`config.mk`:
```
export PLATFORM = asap7
export DESIGN_NAME = seg_scan_capture_flat
export DESIGN_NICKNAME = d
export VERILOG_FILES = /design/src/rtl/seg_scan_capture_if.sv /design/src/rtl/seg_scan_capture.sv /design/src/flat_wrapper.sv
export SDC_FILE = /design/constraint.sdc
export NUM_CORES = 1
export LEC_CHECK = 0
export ABC_CLOCK_PERIOD_IN_PS = 420
export BUFFER_PORTS_ARGS = -buffer_cell BUFx2_ASAP7_75t_R
export CORE_MARGIN = 1.5
export CORE_UTILIZATION = 40
export CORNER = BC
export CTS_BUF_LIST = BUFx2_ASAP7_75t_R
export DETAILED_ROUTE_END_ITERATION = 8
export GPL_TIMING_DRIVEN = 0
export PLACE_DENSITY = 0.63
export RECOVER_POWER = 25
export SLEW_MARGIN = 10
export SYNTH_ARGS = -nofsm -noshare
export SYNTH_HDL_FRONTEND = slang
export SYNTH_SLANG_ARGS = --single-unit
export TNS_END_PERCENT = 10
```
`constraint.sdc`:
```
# times in ps, capacitances in fF
create_clock -name clk -period 420 [get_ports clk]
set_clock_uncertainty 5 [all_clocks]
set_input_delay 21 -clock clk [delete_from_list [all_inputs] [get_ports clk]]
set_output_delay 21 -clock clk [all_outputs]
set_load 0.5 [all_outputs]
```
`src/rtl/seg_scan_capture_if.sv`:
```
// Tap-side bundle for seg_scan_capture: the multiplexed display bus in, recovered frame out.
// master drives AN/SEGMENT and observes results; slave is the capture block.
interface seg_scan_capture_if;
    logic [3:0]  AN;
    logic [7:0]  SEGMENT;
    logic [15:0] hexs;
    logic [3:0]  points;
    logic [3:0]  LEs;
    logic        valid;
    logic        frame_done;
    logic        stale;
    logic        err;

    modport master (
        output AN, SEGMENT,
        input  hexs, points, LEs, valid, frame_done, stale, err
    );

    modport slave (
        input  AN, SEGMENT,
        output hexs, points, LEs, valid, frame_done, stale, err
    );
endinterface

```
`src/rtl/seg_scan_capture.sv`:
```
// Recovers hex value, decimal points and blank flags from a multiplexed active-low 7-seg bus.
// Digit captured after STABLE_CYC stable clocks; frame published the cycle after all four digits are seen.
module seg_scan_capture #(
    parameter int STABLE_CYC = 4,
    parameter int TIMEOUT_W  = 20
) (
    input  logic               clk,
    input  logic               rst,
    seg_scan_capture_if.slave  bus
);
    localparam logic [7:0] STB_MAX = 8'(STABLE_CYC);
    localparam logic [7:0] STB_HIT = 8'(STABLE_CYC - 2);

    logic [11:0]          sync1_q, sync2_q, prev_q;
    logic [7:0]           stb_q, stb_d;
    logic [TIMEOUT_W-1:0] tmo_q, tmo_d;
    logic [15:0]          shex_q, shex_d, hexs_q, hexs_d;
    logic [3:0]           spts_q, spts_d, sle_q, sle_d, seen_q, seen_d;
    logic [3:0]           pts_q, pts_d, les_q, les_d;
    logic                 valid_q, valid_d, done_q, done_d;
    logic                 stale_q, stale_d, err_q, err_d;

    logic [3:0] s_an, sel_oh;
    logic [7:0] s_seg;
    logic       same, strobe, frame_cmp, tmo_full;
    logic       dec_ok, dec_blank;
    logic [3:0] dec_nib;

    always_comb begin
        s_an  = sync2_q[11:8];
        s_seg = sync2_q[7:0];
        sel_oh = ~s_an;
        same  = (sync2_q == prev_q);

        dec_ok    = 1'b1;
        dec_blank = 1'b0;
        dec_nib   = 4'h0;
        case (s_seg[6:0])
            7'h40: dec_nib = 4'h0;
            7'h79: dec_nib = 4'h1;
            7'h24: dec_nib = 4'h2;
            7'h30: dec_nib = 4'h3;
            7'h19: dec_nib = 4'h4;
            7'h12: dec_nib = 4'h5;
            7'h02: dec_nib = 4'h6;
            7'h78: dec_nib = 4'h7;
            7'h00: dec_nib = 4'h8;
            7'h10: dec_nib = 4'h9;
            7'h08: dec_nib = 4'hA;
            7'h03: dec_nib = 4'hB;
            7'h46: dec_nib = 4'hC;
            7'h21: dec_nib = 4'hD;
            7'h06: dec_nib = 4'hE;
            7'h0E: dec_nib = 4'hF;
            7'h7F: dec_blank = 1'b1;
            default: dec_ok = 1'b0;
        endcase

        stb_d = stb_q;
        if (!same)
            stb_d = 8'd0;
        else if (stb_q < STB_MAX)
            stb_d = stb_q + 8'd1;

        // One strobe per dwell: the counter passes STB_HIT only once before saturating.
        strobe    = same && (stb_q == STB_HIT) && $onehot(sel_oh);
        frame_cmp = (seen_q == 4'hF);
        tmo_full  = &tmo_q;

        seen_d = frame_cmp ? 4'h0 : seen_q;
        shex_d = shex_q;
        spts_d = spts_q;
        sle_d  = sle_q;
        err_d  = err_q;
        if (strobe) begin
            if (dec_ok) begin
                seen_d = seen_d | sel_oh;
                for (int i = 0; i < 4; i++) begin
                    if (sel_oh[i]) begin
                        shex_d[i*4 +: 4] = dec_nib;
                        spts_d[i]        = ~s_seg[7];
                        sle_d[i]         = dec_blank;
                    end
                end
            end else begin
                err_d = 1'b1;
            end
        end

        if (strobe)
            tmo_d = '0;
        else if (tmo_full)
            tmo_d = tmo_q;
        else
            tmo_d = tmo_q + TIMEOUT_W'(1);

        hexs_d  = hexs_q;
        pts_d   = pts_q;
        les_d   = les_q;
        valid_d = valid_q;
        stale_d = stale_q;
        done_d  = frame_cmp;
        // Frame completion outranks a coincident timeout.
        if (frame_cmp) begin
            hexs_d  = shex_q;
            pts_d   = spts_q;
            les_d   = sle_q;
            valid_d = 1'b1;
            stale_d = 1'b0;
        end else if (tmo_full) begin
            valid_d = 1'b0;
            stale_d = 1'b1;
        end
    end

    always_ff @(posedge clk) begin
        if (!rst) begin
            sync1_q <= '0;
            sync2_q <= '0;
            prev_q  <= '0;
            stb_q   <= '0;
            tmo_q   <= '0;
            shex_q  <= '0;
            spts_q  <= '0;
            sle_q   <= '0;
            seen_q  <= '0;
            hexs_q  <= '0;
            pts_q   <= '0;
            les_q   <= 4'hF;
            valid_q <= 1'b0;
            done_q  <= 1'b0;
            stale_q <= 1'b0;
            err_q   <= 1'b0;
        end else begin
            sync1_q <= {bus.AN, bus.SEGMENT};
            sync2_q <= sync1_q;
            prev_q  <= sync2_q;
            stb_q   <= stb_d;
            tmo_q   <= tmo_d;
            shex_q  <= shex_d;
            spts_q  <= spts_d;
            sle_q   <= sle_d;
            seen_q  <= seen_d;
            hexs_q  <= hexs_d;
            pts_q   <= pts_d;
            les_q   <= les_d;
            valid_q <= valid_d;
            done_q  <= done_d;
            stale_q <= stale_d;
            err_q   <= err_d;
        end
    end

    assign bus.hexs       = hexs_q;
    assign bus.points     = pts_q;
    assign bus.LEs        = les_q;
    assign bus.valid      = valid_q;
    assign bus.frame_done = done_q;
    assign bus.stale      = stale_q;
    assign bus.err        = err_q;
endmodule

```
`src/flat_wrapper.sv`:
```
// flat-port wrapper written by rule: the top's interface ports become plain ports
module seg_scan_capture_flat 
#(
    parameter int STABLE_CYC = 4,
    parameter int TIMEOUT_W  = 20
)
  (clk, rst, bus_AN, bus_SEGMENT, bus_hexs, bus_points, bus_LEs, bus_valid, bus_frame_done, bus_stale, bus_err);
  seg_scan_capture_if bus_i ();
  input  logic clk;
  input  logic rst;
  input wire logic [$bits(bus_i.AN)-1:0] bus_AN;
  input wire logic [$bits(bus_i.SEGMENT)-1:0] bus_SEGMENT;
  output wire logic [$bits(bus_i.hexs)-1:0] bus_hexs;
  output wire logic [$bits(bus_i.points)-1:0] bus_points;
  output wire logic [$bits(bus_i.LEs)-1:0] bus_LEs;
  output wire logic [$bits(bus_i.valid)-1:0] bus_valid;
  output wire logic [$bits(bus_i.frame_done)-1:0] bus_frame_done;
  output wire logic [$bits(bus_i.stale)-1:0] bus_stale;
  output wire logic [$bits(bus_i.err)-1:0] bus_err;
  assign bus_i.AN = bus_AN;
  assign bus_i.SEGMENT = bus_SEGMENT;
  assign bus_hexs = bus_i.hexs;
  assign bus_points = bus_i.points;
  assign bus_LEs = bus_i.LEs;
  assign bus_valid = bus_i.valid;
  assign bus_frame_done = bus_i.frame_done;
  assign bus_stale = bus_i.stale;
  assign bus_err = bus_i.err;
  seg_scan_capture #(.STABLE_CYC(STABLE_CYC), .TIMEOUT_W(TIMEOUT_W)) u_core (.clk(clk), .rst(rst), .bus(bus_i));
endmodule
```
# Yosys cells after proc, flatten, opt, wreduce, memory -nomap -nowiden
# Index checks and enable logic that the tools add are counted.
[classes]
n_bitwise = 5
n_addsub = 5
mux = 8
eq_ne = 20
reduce_logical = 14
order_cmp = 1
[ops]
columns = ["op", "n"]
rows = [
  ["$pmux 4 s15", 1],
  ["$eq 7x7->1 const B", 5],
  ["$eq 7x5->1 const B", 3],
  ["$eq 7x6->1 const B", 3],
  ["$add 20x1->20 const B", 1],
  ["$reduce_and 20->1", 1],
  ["$reduce_or 17->1", 1],
  ["$eq 7x2->1 const B", 2],
  ["$eq 7x4->1 const B", 2],
  ["$eq 12x12->1", 1],
  ["$mux 4", 3],
  ["$reduce_and 3->1", 4],
  ["$add 8x1->8 const B", 1],
  ["$eq 8x2->1 const B", 1],
  ["$lt 8x3->1 const B", 1],
  ["$eq 7x3->1 const B", 1],
  ["$logic_not 7->1", 1],
  ["$add 1x1->2", 2],
  ["$eq 4x4->1 const B", 1],
  ["$mux 1", 4],
  ["$not 4->4", 1],
  ["$or 4x4->4", 1],
  ["$reduce_and 2->1", 2],
  ["$reduce_or 2->1", 2],
  ["5 further kinds", 8],
]
[totals]
wordCells = 78
input_bits = 14
out_inout_bits = 28
register_bits = 120

# Logic depth before layout (Yosys ltp)
# Gate-level depths: netlist of run 1.
[logic_depth]
word_depth = 6
depth_mapped = 9
ltp_nobuf = 6

# Worst setup path after synthesis of run 1
# OpenSTA, ideal clock, no wires.
[synth_path]
kind = "flip-flop to flip-flop"
startpoint = "register u_core.sync2_q[6]"
endpoint = "register u_core.shex_q[0]"
setup_ps = 7.1
slack_ps = 189.1
arrival_time_ps = 218.8
path_stages_with_launch = 8
n_path_buf = 1
period_less_slack_ps = 230.9
required_time_ps = 407.9
path_cell_list = "DFFHQNx1 > NOR3x2 > OA211x2 > OR3x1 > OR3x2 > BUFx6f > OA211x2 > AO21x2"
[synth_via]
elab_chain_len = 4
elab_cells_between_ends = 24
classes_between = "17 x eq/ne; 2 x mux; 5 x reduce/logical"
[synth_lines]
columns = ["item", "line", "rtl"]
rows = [
  ["start, declared", "seg_scan_capture.sv:14", "logic [11:0] sync1_q, sync2_q, prev_q;"],
  ["start signal, assigned", "seg_scan_capture.sv:136", "sync2_q <= sync1_q;"],
  ["$eq 7x7->1 (tied with other cells)", "seg_scan_capture.sv:38", "case (s_seg[6:0])"],
  ["$reduce_or 17->1 (no source line) / $logic_and 1x1->1 (equally long branches)", "n/a", ""],
  ["$mux 1 / $logic_and 1x1->1 (equally long branches)", "seg_scan_capture.sv:38, seg_scan_capture.sv:66", ""],
  ["$reduce_and 3->1 (no source line)", "n/a", ""],
  ["end signal, assigned", "seg_scan_capture.sv:123", "shex_q <= '0;"],
  ["end signal, assigned", "seg_scan_capture.sv:140", "shex_q <= shex_d;"],
  ["end, declared", "seg_scan_capture.sv:17", "logic [15:0] shex_q, shex_d, hexs_q, hexs_d;"],
]
# Parallel ways exist; a longest one is shown, timed or not.
# A chain may end at the register's enable or synchronous reset.

# Final worst setup path of run 1
[layout_path]
startpoint = "register u_core.sync2_q[3]"
endpoint = "register u_core.sle_q[2]"
[layout_via]
elab_chain_len = 4
elab_cells_between_ends = 24
classes_between = "17 x eq/ne; 2 x mux; 5 x reduce/logical"
[layout_lines]
columns = ["item", "line", "rtl"]
rows = [
  ["$eq 7x7->1 (tied with other cells)", "seg_scan_capture.sv:38", ""],
  ["$reduce_or 17->1 (no source line) / $logic_and 1x1->1 (equally long branches)", "n/a", ""],
  ["$mux 1 / $logic_and 1x1->1 (equally long branches)", "seg_scan_capture.sv:38, seg_scan_capture.sv:66", ""],
  ["$reduce_and 3->1 (no source line)", "n/a", ""],
  ["end signal, assigned", "seg_scan_capture.sv:142", "sle_q <= sle_d;"],
  ["end, declared", "seg_scan_capture.sv:18", "logic [3:0] spts_q, spts_d, sle_q, sle_d, seen_q, seen_d;"],
]
# Parallel ways exist; a longest one is shown, timed or not.

==> flow_summary.ini, run 1 <==
[outcome]
status = completed

[cells_and_area]
drive_above_1_share = 0.478
fill_cells = 934
nNetsFinal = 673
area_growth_pct = 15.0
antenna_cells = 0

[timing]
rsz0062_at_grt = no
final_max_slew_viol_count = 0
finalSetupViolCount = 0
period_share = 0.594
worstMarginPinSlew_ps = 60.9
relSlewSlack = 0.810
max_clock_freq_mhz = 4010
setup_tns_ps = 0
finalHoldViolCount = 0
min_period_ps = 250
holdWs_ps = 5.22

[drt]
drt_wl_total_mm = 1.34
vias_per_cell = 6.39
wl_m2_um = 557
drt_pass1_iterations = 4
top_layer = M5
drt_iter0_drc = 100
num_vias = 4931
remaining_drc_errors = 0
wl_m3_um = 668
wl_m4_um = 80
wl_per_cell_um = 1.73
final_antenna_net_count = 0

[floorplanning]
start_util = 0.409
die-width_um = 16.8
core_region_area_sq_um = 186
die_area_sq_um = 282
rows = 50
die_h_um = 16.8
pin_count = 42

[cts]
cts_sinks = 120
cts_tree = built
clk_pin_slew_ps = 26
cts_resized = 0
clk_latency_ps = 60
cts_setup_buffers = 0
cts_max_level = 4
cts-root-buf = BUFx2
cts_buffer_depth = 2
numCtsBuffers = 17

[logic_synthesis]
ys_ff_latch = 120
yosysSeqAreaShare = 0.460
synth_cells = 550
yosysTopAreaCellShare = 0.460
synthFlopType = DFFHQNx1
synth.largest_area_cell = DFFHQNx1
mappedNetlistNets = 564
synth.distinct_cells = 39
async_flop_share = 0
synth_area_leaders = DFFHQNx1 46%, OA211x2 7.2%, AND2x2 5.7%
synth_area_sq_um = 76.1
post-synth-top-count-cell = DFFHQNx1
ys_warn_count = 1
syn-mean-instance-area_sq_um = 0.138
synth_common_cells = 120 x DFFHQNx1, 61 x INVx1, 50 x AND2x2

[global_route]
overflow = 0
grt_pass1_wl_mm = 2.20
grtUsageTotal = 0.0597
grt_max_degree = 17
grt_pass1_vias = 4694

[critical_path]
cp.required_ps = 465
r2r_start = u_core.sync2_q[3]
worstSetupPathType = flop to flop
arrival_ps = 294
start_kind = flop
path_cells = BUFx2 -> INVx1 -> AND4x2 -> OR2x2 -> AO32x1 -> BUFx2 -> OA211x2 -> AO21x2
timing.critical_path.mode_cell = BUFx2
startpoint = u_core.sync2_q[3]
cp_num_buf_inv = 3
cp_top_family = buffers and inverters
slowest_delay_ps = 46
slowest_stage = DFFHQNx1
endpoint_kind = flop
cp_max_fo = 10

[flow_run]
maxCapViolations = 0

[placed_design]
place_congestion = 0.580
post-dp-hpwl_um = 975
port_buffers = 41

[min_path]
hold_start = rst
hold_class = primary input to flop

[power_and_ir_drop]
worst_ir_drop_vdd_uv = 2090
finalPower_uw = 752
cellLeakagePower_uw = 0.0587
power_density_nw_per_um2 = 8590
where the power goes:
| part | total, uW | internal, uW | switching, uW |
|---|---|---|---|
| Clock | 246 | 72.0 | 174 |
| Combinational | 68.2 | 35.0 | 33.1 |
| Sequential | 438 | 433 | 5.04 |
| Total | 752 | 540 | 212 |
path summary, 6_finish.rpt:
| check | depth (start not counted) | endpoint | slack (ps) |
|---|---|---|---|
| setup / recovery | 8 | u_core.sle_q[2] | 170 |
| hold / removal | 4 | u_core.tmo_q[6] | 5 |
| setup reg to reg | 8 | u_core.sle_q[2] | 170 |
| hold reg to reg | 1 | u_core.sync2_q[9] | 23 |
per-stage QoR:
step | instances | area [sq um] | worst slack (ps) | util
after floorplan | 550 | 76.1 | 189 | -
after global placement | 691 | 82.0 | 177 | 0.441
after detailed placement | 691 | 82.0 | 176 | 0.441
after CTS | 772 | 87.9 | 177 | 0.473
after global routing | 772 | 87.5 | 161 | 0.471
final | 772 | 87.5 | 170 | 0.471
flip-flops by register name (all words and copies together), names as in the netlist:
name,cells
u_core.bus.stale,1
u_core.sync2_q,12
u_core.tmo_q,20
u_core.prev_q,12
u_core.bus.points,4
u_core.sync1_q,12
u_core.bus.frame_done,1
u_core.stb_q,8
u_core.seen_q,4
u_core.spts_q,4
u_core.bus.LEs,4
u_core.bus.err,1
u_core.bus.valid,1
u_core.sle_q,4
u_core.bus.hexs,16
u_core.shex_q,16
worst reg2reg max path, stage by stage (launching register included):
cell	delay (ps)
DFFHQNx1	46
BUFx2	29
INVx1	22
AND4x2	28
OR2x2	16
AO32x1	30
BUFx2	28
OA211x2	23
AO21x2	12
logic make-up after synthesis:
kind of cell,share of synthesized area
xor gates and xnor gates,0.0337
AOI/OAI and AO/OA,0.177
buffers and inverters,0.0735
DFF,0.460
and+or+nand+nor,0.256
final cells by class:
type | instances | area, sq um | area share
Inverter | 62 | 2.73 | 0.0311
Timing Repair Buffer | 90 | 6.56 | 0.0750
Sequential cell | 120 | 35.0 | 0.400
Clock inverter | 15 | 1.11 | 0.0127
Multi-Input combinational cell | 339 | 35.5 | 0.406
Buffer | 29 | 2.46 | 0.0281
Clock buffer | 17 | 1.24 | 0.0142
Tap cell | 100 | 2.92 | 0.0333
cell usage in the layout, fill, tap and decap left out, types with 13 or more instances in the layout:
master,n
NOR2x1,27
AND2x2,50
DFFHQNx1,120
OR3x1,14
NAND2x1,40
BUFx2,130
OA211x2,47
AO21x2,17
XNOR2x2,14
INVx1,61
OAI21x1,13
AND3x1,33
layer usage:
metal / up-vias / global-route usage
M7: - / 0
M6: 0 / 0
M5: 0 / 0.0182
M4: 38 / 0.0205
M3: 225 / 0.120
M2: 2597 / 0.131
M1: 2071 / -
what timing repair did:
action                     CTS  global route
hold buffers                49             0
setup endpoints to repair    0             0
hold endpoints to repair    16             0
(Power assumes the default switching activity.)
==> run 2: changes to the inputs <==
--- a/config.mk
+++ b/config.mk
@@ -5,7 +5,7 @@
 export SDC_FILE = /design/constraint.sdc
 export NUM_CORES = 1
 export LEC_CHECK = 0
-export ABC_CLOCK_PERIOD_IN_PS = 420
+export ABC_CLOCK_PERIOD_IN_PS = 217
 export BUFFER_PORTS_ARGS = -buffer_cell BUFx2_ASAP7_75t_R
 export CORE_MARGIN = 1.5
 export CORE_UTILIZATION = 40
@@ -13,7 +13,7 @@
 export CTS_BUF_LIST = BUFx2_ASAP7_75t_R
 export DETAILED_ROUTE_END_ITERATION = 8
 export GPL_TIMING_DRIVEN = 0
-export PLACE_DENSITY = 0.63
+export PLACE_DENSITY = 0.65
 export RECOVER_POWER = 25
 export SLEW_MARGIN = 10
 export SYNTH_ARGS = -nofsm -noshare
==> constraint.sdc (replaced) <==
# times in ps, capacitances in fF
create_clock -name clk -period 217 [get_ports clk]
set_clock_uncertainty 5 [all_clocks]
set_input_delay 10.85 -clock clk [delete_from_list [all_inputs] [get_ports clk]]
set_output_delay 10.85 -clock clk [all_outputs]
set_load 0.5 [all_outputs]
==> run 2 against run 1 <==
  * The run now ends with setup timing unresolved
  * Via count is 3.2% higher
  * Total power grew 93%
  * Critical path type unchanged
  * Sequential power rose by 94%
  * Clock power up 83%
  * Design area increased by 4.4%
  * Wire length grew 4.3%
  * First-iteration DRC count up 33%
  * Highest routed layer unchanged
  * Critical endpoint is now u_core.shex_q[4]
  * Utilization is 2.1 points higher
  * Critical path depth unchanged
  * Maximum frequency rose by 9.7%
  * Sequential cell count unchanged
  * Worst setup slack lost 180 ps
==> flow_summary.ini, run 2 (synthesis results as in run 1) <==
[outcome]
status = finished with violations
violations = setup timing

[cells_and_area]
largest_reg_flops = 20
multi_input_area_sq_um = 36.3
final_common_cell = BUFx2
fill_cells = 909
antenna_cells = 0
drive_above_1_share = 0.514
regMostFlops = u_core.tmo_q
seq_area_sq_um = 35.0
area_growth_pct = 20.1
final_cell_mix = 124 x BUFx2, 117 x DFFHQNx1, 60 x INVx1, 49 x AND2x2, 47 x OA211x2
final_cells = 797
nNetsFinal = 699

[cts]
cts_max_level = 4
cts-root-buf = BUFx2
clk_pin_slew_ps = 24
cts_buffer_depth = 2
numCtsBuffers = 17
cts_sinks = 120
clk_latency_ps = 58
cts_tree = built

[timing]
period_share = 1.05
final_max_slew_viol_count = 0
fin_ws_ps = -10.5
finalHoldViolCount = 0
relSlewSlack = 0.816
rsz0062_at_grt = yes
finalSetupViolCount = 40
max_clock_freq_mhz = 4400
worstMarginPinSlew_ps = 59.0
min_period_ps = 228

[critical_path]
arrival_ps = 281
cp_max_fo = 10
path_cells = BUFx6f -> AND2x2 -> AND5x1 -> OR3x1 -> OR3x2 -> BUFx4f -> OA211x2 -> AO21x2
cp.required_ps = 270
worstSetupPathType = flop to flop
endpoint_kind = flop
r2r_start = u_core.sync2_q[2]
start_kind = flop
slowest_delay_ps = 43
r2r_setup_slack_ps = -11
slowest_stage = DFFHQNx1
r2r-end = u_core.shex_q[4]
rr_worst_depth = 8

[min_path]
hold_class = primary input to flop
min_to = u_core.sync1_q[4]
hold_start = bus_SEGMENT[4]
holdPathStages = 6

[floorplanning]
die_area_sq_um = 282
start_util = 0.409
die-width_um = 16.8
die_h_um = 16.8
pin_count = 42
core_region_area_sq_um = 186
rows = 50

[placed_design]
post-dp-hpwl_um = 966
port_buffers = 41
dp_cells = 691
place_congestion = 0.561

[global_route]
grt_pass1_vias = 4807
overflow = 0
grt_max_degree = 17
grtUsageTotal = 0.0605
grt_pass1_wl_mm = 2.23

[flow_run]
maxCapViolations = 0

[drt]
wl_m2_um = 557
drt_iter0_drc = 133
wl_m4_um = 98
remaining_drc_errors = 0
drt_wl_total_mm = 1.39
drt_pass1_iterations = 4
num_vias = 5091
wl_per_cell_um = 1.75
wl_m3_um = 704
vias_per_cell = 6.39
final_antenna_net_count = 0

[power_and_ir_drop]
worst_ir_drop_vdd_uv = 3990
finalPower_uw = 1450
power_density_nw_per_um2 = 15900
cellLeakagePower_uw = 0.0642
-- run 2: changes by cell type in the layout (fill, tap and decap cells not counted), sizes merged --
cell | previous run | this run
AND2 | 51 | 52
INV | 77 | 74
BUF | 136 | 163
-- run 2: how the worst max path moves through the flow --
stage	from	endpoint	slack [ps]
2_1_floorplan	u_core.sync2_q[3]	u_core.shex_q[0]	-5
3_3_place_gp	u_core.sync2_q[5]	u_core.shex_q[0]	-17
3_5_place_dp	u_core.sync2_q[5]	u_core.shex_q[0]	-18
4_1_cts	u_core.sync2_q[3]	u_core.shex_q[1]	-7
5_1_grt	u_core.sync2_q[3]	u_core.shex_q[4]	-12
6_report	u_core.sync2_q[2]	u_core.shex_q[4]	-11
-- run 2: metrics by stage --
step / setup slack (ps) / utilization / cell area (sq um) / hold WS (ps) / setup TNS (ps)
after global placement: -16.8 / 0.441 / 82.1 / 19.6 / -492
final: -10.5 / 0.492 / 91.4 / 4.40 / -205
after CTS: -7.05 / 0.483 / 89.7 / 1.39 / -92.2
after global routing: -12.1 / 0.492 / 91.4 / 0.274 / -356
after floorplan: -5.22 / - / 76.2 / 8.00 / -82.5
after detailed placement: -17.8 / 0.441 / 82.1 / 19.7 / -540
-- run 2: critical path, delay by kind of cell (launching register included) --
kind / cells / cell delay, ps
AND/OR/NAND/NOR: 4 / 98
buffers and inverters: 2 / 39
AO/OA/AOI/OAI: 2 / 40
flip-flops: 1 / 43
-- run 2: repair_timing --
action	in CTS	in global routing
pin swaps	25	18
gates resized for setup	15	17
gates cloned	0	4
setup endpoints to repair	44	48
setup buffers	15	7
hold endpoints to repair	31	0
hold buffers	49	0
-- run 2: where the power goes --
group / internal (uW) / total (uW) / leakage, uW / switching (uW)
Clock: 138 / 451 / 0.00133 / 313
Sequential: 838 / 848 / 0.0196 / 10.4
Combinational: 82.6 / 152 / 0.0432 / 69.8
Total: 1060 / 1450 / 0.0642 / 393
-- run 2: final cells by class --
cell class	count	share of cell area
multi-input cells	340	0.398
well taps	100	0.0319
clock inverters	12	0.00877
plain buffers	29	0.0340
inverters	62	0.0301
repair buffers	115	0.0992
flip-flops and latches	120	0.383
clock buffers	19	0.0152
-- run 2: routing by layer --
metal	up-vias	share of wire	track usage
M5	0	0.023	0.0176
M3	209	0.51	0.124
M4	42	0.070	0.0227
M7	-	0	0
M2	2716	0.40	0.129
M1	2124	-	-
M6	0	0	0
==> run 3: changes to the inputs <==
--- a/config.mk
+++ b/config.mk
@@ -5,7 +5,7 @@
 export SDC_FILE = /design/constraint.sdc
 export NUM_CORES = 1
 export LEC_CHECK = 0
-export ABC_CLOCK_PERIOD_IN_PS = 217
+export ABC_CLOCK_PERIOD_IN_PS = 250
 export BUFFER_PORTS_ARGS = -buffer_cell BUFx2_ASAP7_75t_R
 export CORE_MARGIN = 1.5
 export CORE_UTILIZATION = 40
@@ -13,7 +13,7 @@
 export CTS_BUF_LIST = BUFx2_ASAP7_75t_R
 export DETAILED_ROUTE_END_ITERATION = 8
 export GPL_TIMING_DRIVEN = 0
-export PLACE_DENSITY = 0.65
+export PLACE_DENSITY = 0.63
 export RECOVER_POWER = 25
 export SLEW_MARGIN = 10
 export SYNTH_ARGS = -nofsm -noshare
==> constraint.sdc (replaced) <==
# times in ps, capacitances in fF
create_clock -name clk -period 250 [get_ports clk]
set_clock_uncertainty 5 [all_clocks]
set_input_delay 12.5 -clock clk [delete_from_list [all_inputs] [get_ports clk]]
set_output_delay 12.5 -clock clk [all_outputs]
set_load 0.5 [all_outputs]
==> run 3 against run 2 <==
  * The run now ends clean
  * Utilization shrank 1.7 points
  * Combinational power shrank 22%
  * Design area shrank 3.5%
  * Clock power shrank 8.4%
  * Critical endpoint is now u_core.shex_q[5]
  * Total power shrank 13%
  * Die area is the same
  * Critical path depth is the same
  * Hold slack gained 1.1 ps
  * Maximum frequency shrank 6.1%
  * Largest power group unchanged
  * Non-clock buffer count shrank 20
  * Register-to-register slack gained 18 ps
==> flow_summary.ini, run 3 (synthesis results as in run 1) <==
[drt]
wl_per_cell_um = 1.73
wl_m2_um = 556
remaining_drc_errors = 0
wl_m4_um = 83
drt_iter0_drc = 106
final_antenna_net_count = 0
drt_wl_total_mm = 1.34
wl_m3_um = 672
vias_per_cell = 6.34
drt_pass1_iterations = 4
num_vias = 4930
top_layer = M6

[cells_and_area]
antenna_cells = 0
nNetsFinal = 678
area_growth_pct = 15.8
final_common_cell = BUFx2
regMostFlops = u_core.tmo_q
fin_util = 0.474
multi_input_area_sq_um = 35.5
seq_area_sq_um = 35.0
largest_reg_flops = 20
final_cell_mix = 131 x BUFx2, 119 x DFFHQNx1, 61 x INVx1, 50 x AND2x2, 47 x OA211x2
fill_cells = 929
drive_above_1_share = 0.483

[timing]
min_period_ps = 242
fin_ws_ps = 7.75
relSlewSlack = 0.810
setup_tns_ps = 0
period_share = 0.969
finalSetupViolCount = 0
finalHoldViolCount = 0
final_max_slew_viol_count = 0
rsz0062_at_grt = no
max_clock_freq_mhz = 4130
worstMarginPinSlew_ps = 60.7

[floorplanning]
die_area_sq_um = 282
rows = 50
start_util = 0.409
pin_count = 42
core_region_area_sq_um = 186
die-width_um = 16.8
die_h_um = 16.8

[cts]
cts_tree = built
cts-root-buf = BUFx2
clk_pin_slew_ps = 26
cts_sinks = 120
cts_buffer_depth = 2
clk_latency_ps = 60
cts_max_level = 4
numCtsBuffers = 17

[critical_path]
cp_max_fo = 10
arrival_ps = 297
endpoint_kind = flop
worstSetupPathType = flop to flop
start_kind = flop
cp.required_ps = 304

[global_route]
grtUsageTotal = 0.0597
grt_pass1_wl_mm = 2.20
grt_max_degree = 17
grt_pass1_vias = 4694
overflow = 0

[placed_design]
port_buffers = 41
post-dp-hpwl_um = 975
place_congestion = 0.580
place_ws_ps = 6.25

[power_and_ir_drop]
cellLeakagePower_uw = 0.0595
power_density_nw_per_um2 = 14400
worst_ir_drop_vdd_uv = 3660

[outcome]
status = completed

[min_path]
hold_class = primary input to flop

[flow_run]
maxCapViolations = 0
[run 3: cell types whose count changed in the layout (fill, tap and decap cells not counted), moves of 2 or more]
cell      previous run  this run
AND2x4               3         1
AND3x1              29        33
AND3x4               4         0
BUFx2              124       131
BUFx3               19         1
BUFx6f              18         7
DFFHQNx1           117       119
DFFHQNx2             3         1
INVx5                0         2
[run 3: through the flow]
step	power [uW]	hold WS [ps]	instances	area, sq um
after floorplan	850	9.65	550	76.1
after global placement	864	21.3	691	82.0
after detailed placement	865	21.3	691	82.0
after CTS	1270	1.05	773	88.0
after global routing	1300	0.0148	777	88.2
final	1270	5.45	777	88.2
[run 3: final cells by class]
cell class | instances | area share
multi-input cells | 339 | 0.403
clock inverters | 15 | 0.0126
flip-flops and latches | 120 | 0.397
clock buffers | 17 | 0.0141
inverters | 62 | 0.0309
plain buffers | 29 | 0.0309
well taps | 100 | 0.0331
repair buffers | 95 | 0.0785
[run 3: worst max-delay path: stages, from the launching register on]
cell and delay [ps]:
DFFHQNx1 44, BUFx2 28, NOR2x2 15, OA211x2 29
OR3x1 25, OR3x2 33, BUFx6f 19, OA211x2 23
AO21x2 18
[run 3: routing by layer]
layer,vias up,track usage
M6,0,0
M5,2,0.0182
M1,2081,-
M4,32,0.0205
M3,200,0.120
M2,2615,0.131
M7,-,0
[run 3: timing repair]
action / in CTS / in global routing
gates resized for setup: 0 / 1
hold buffers: 50 / 4
hold endpoints to repair: 21 / 4
setup buffers: 0 / 0
setup endpoints to repair: 0 / 2
[run 3: power breakdown]
| group | internal (uW) | switching [uW] |
|---|---|---|
| Clock | 121 | 292 |
| Sequential | 727 | 8.75 |
| Combinational | 61.4 | 56.2 |
[run 3: final timing paths]
path | from | depth (start not counted) | end | slack, ps
max | u_core.sync2_q[0] | 8 | u_core.shex_q[5] | 8
min | bus_AN[1] | 6 | u_core.sync1_q[9] | 5
max reg2reg | u_core.sync2_q[0] | 8 | u_core.shex_q[5] | 8
min reg2reg | u_core.sync1_q[9] | 1 | u_core.sync2_q[9] | 24
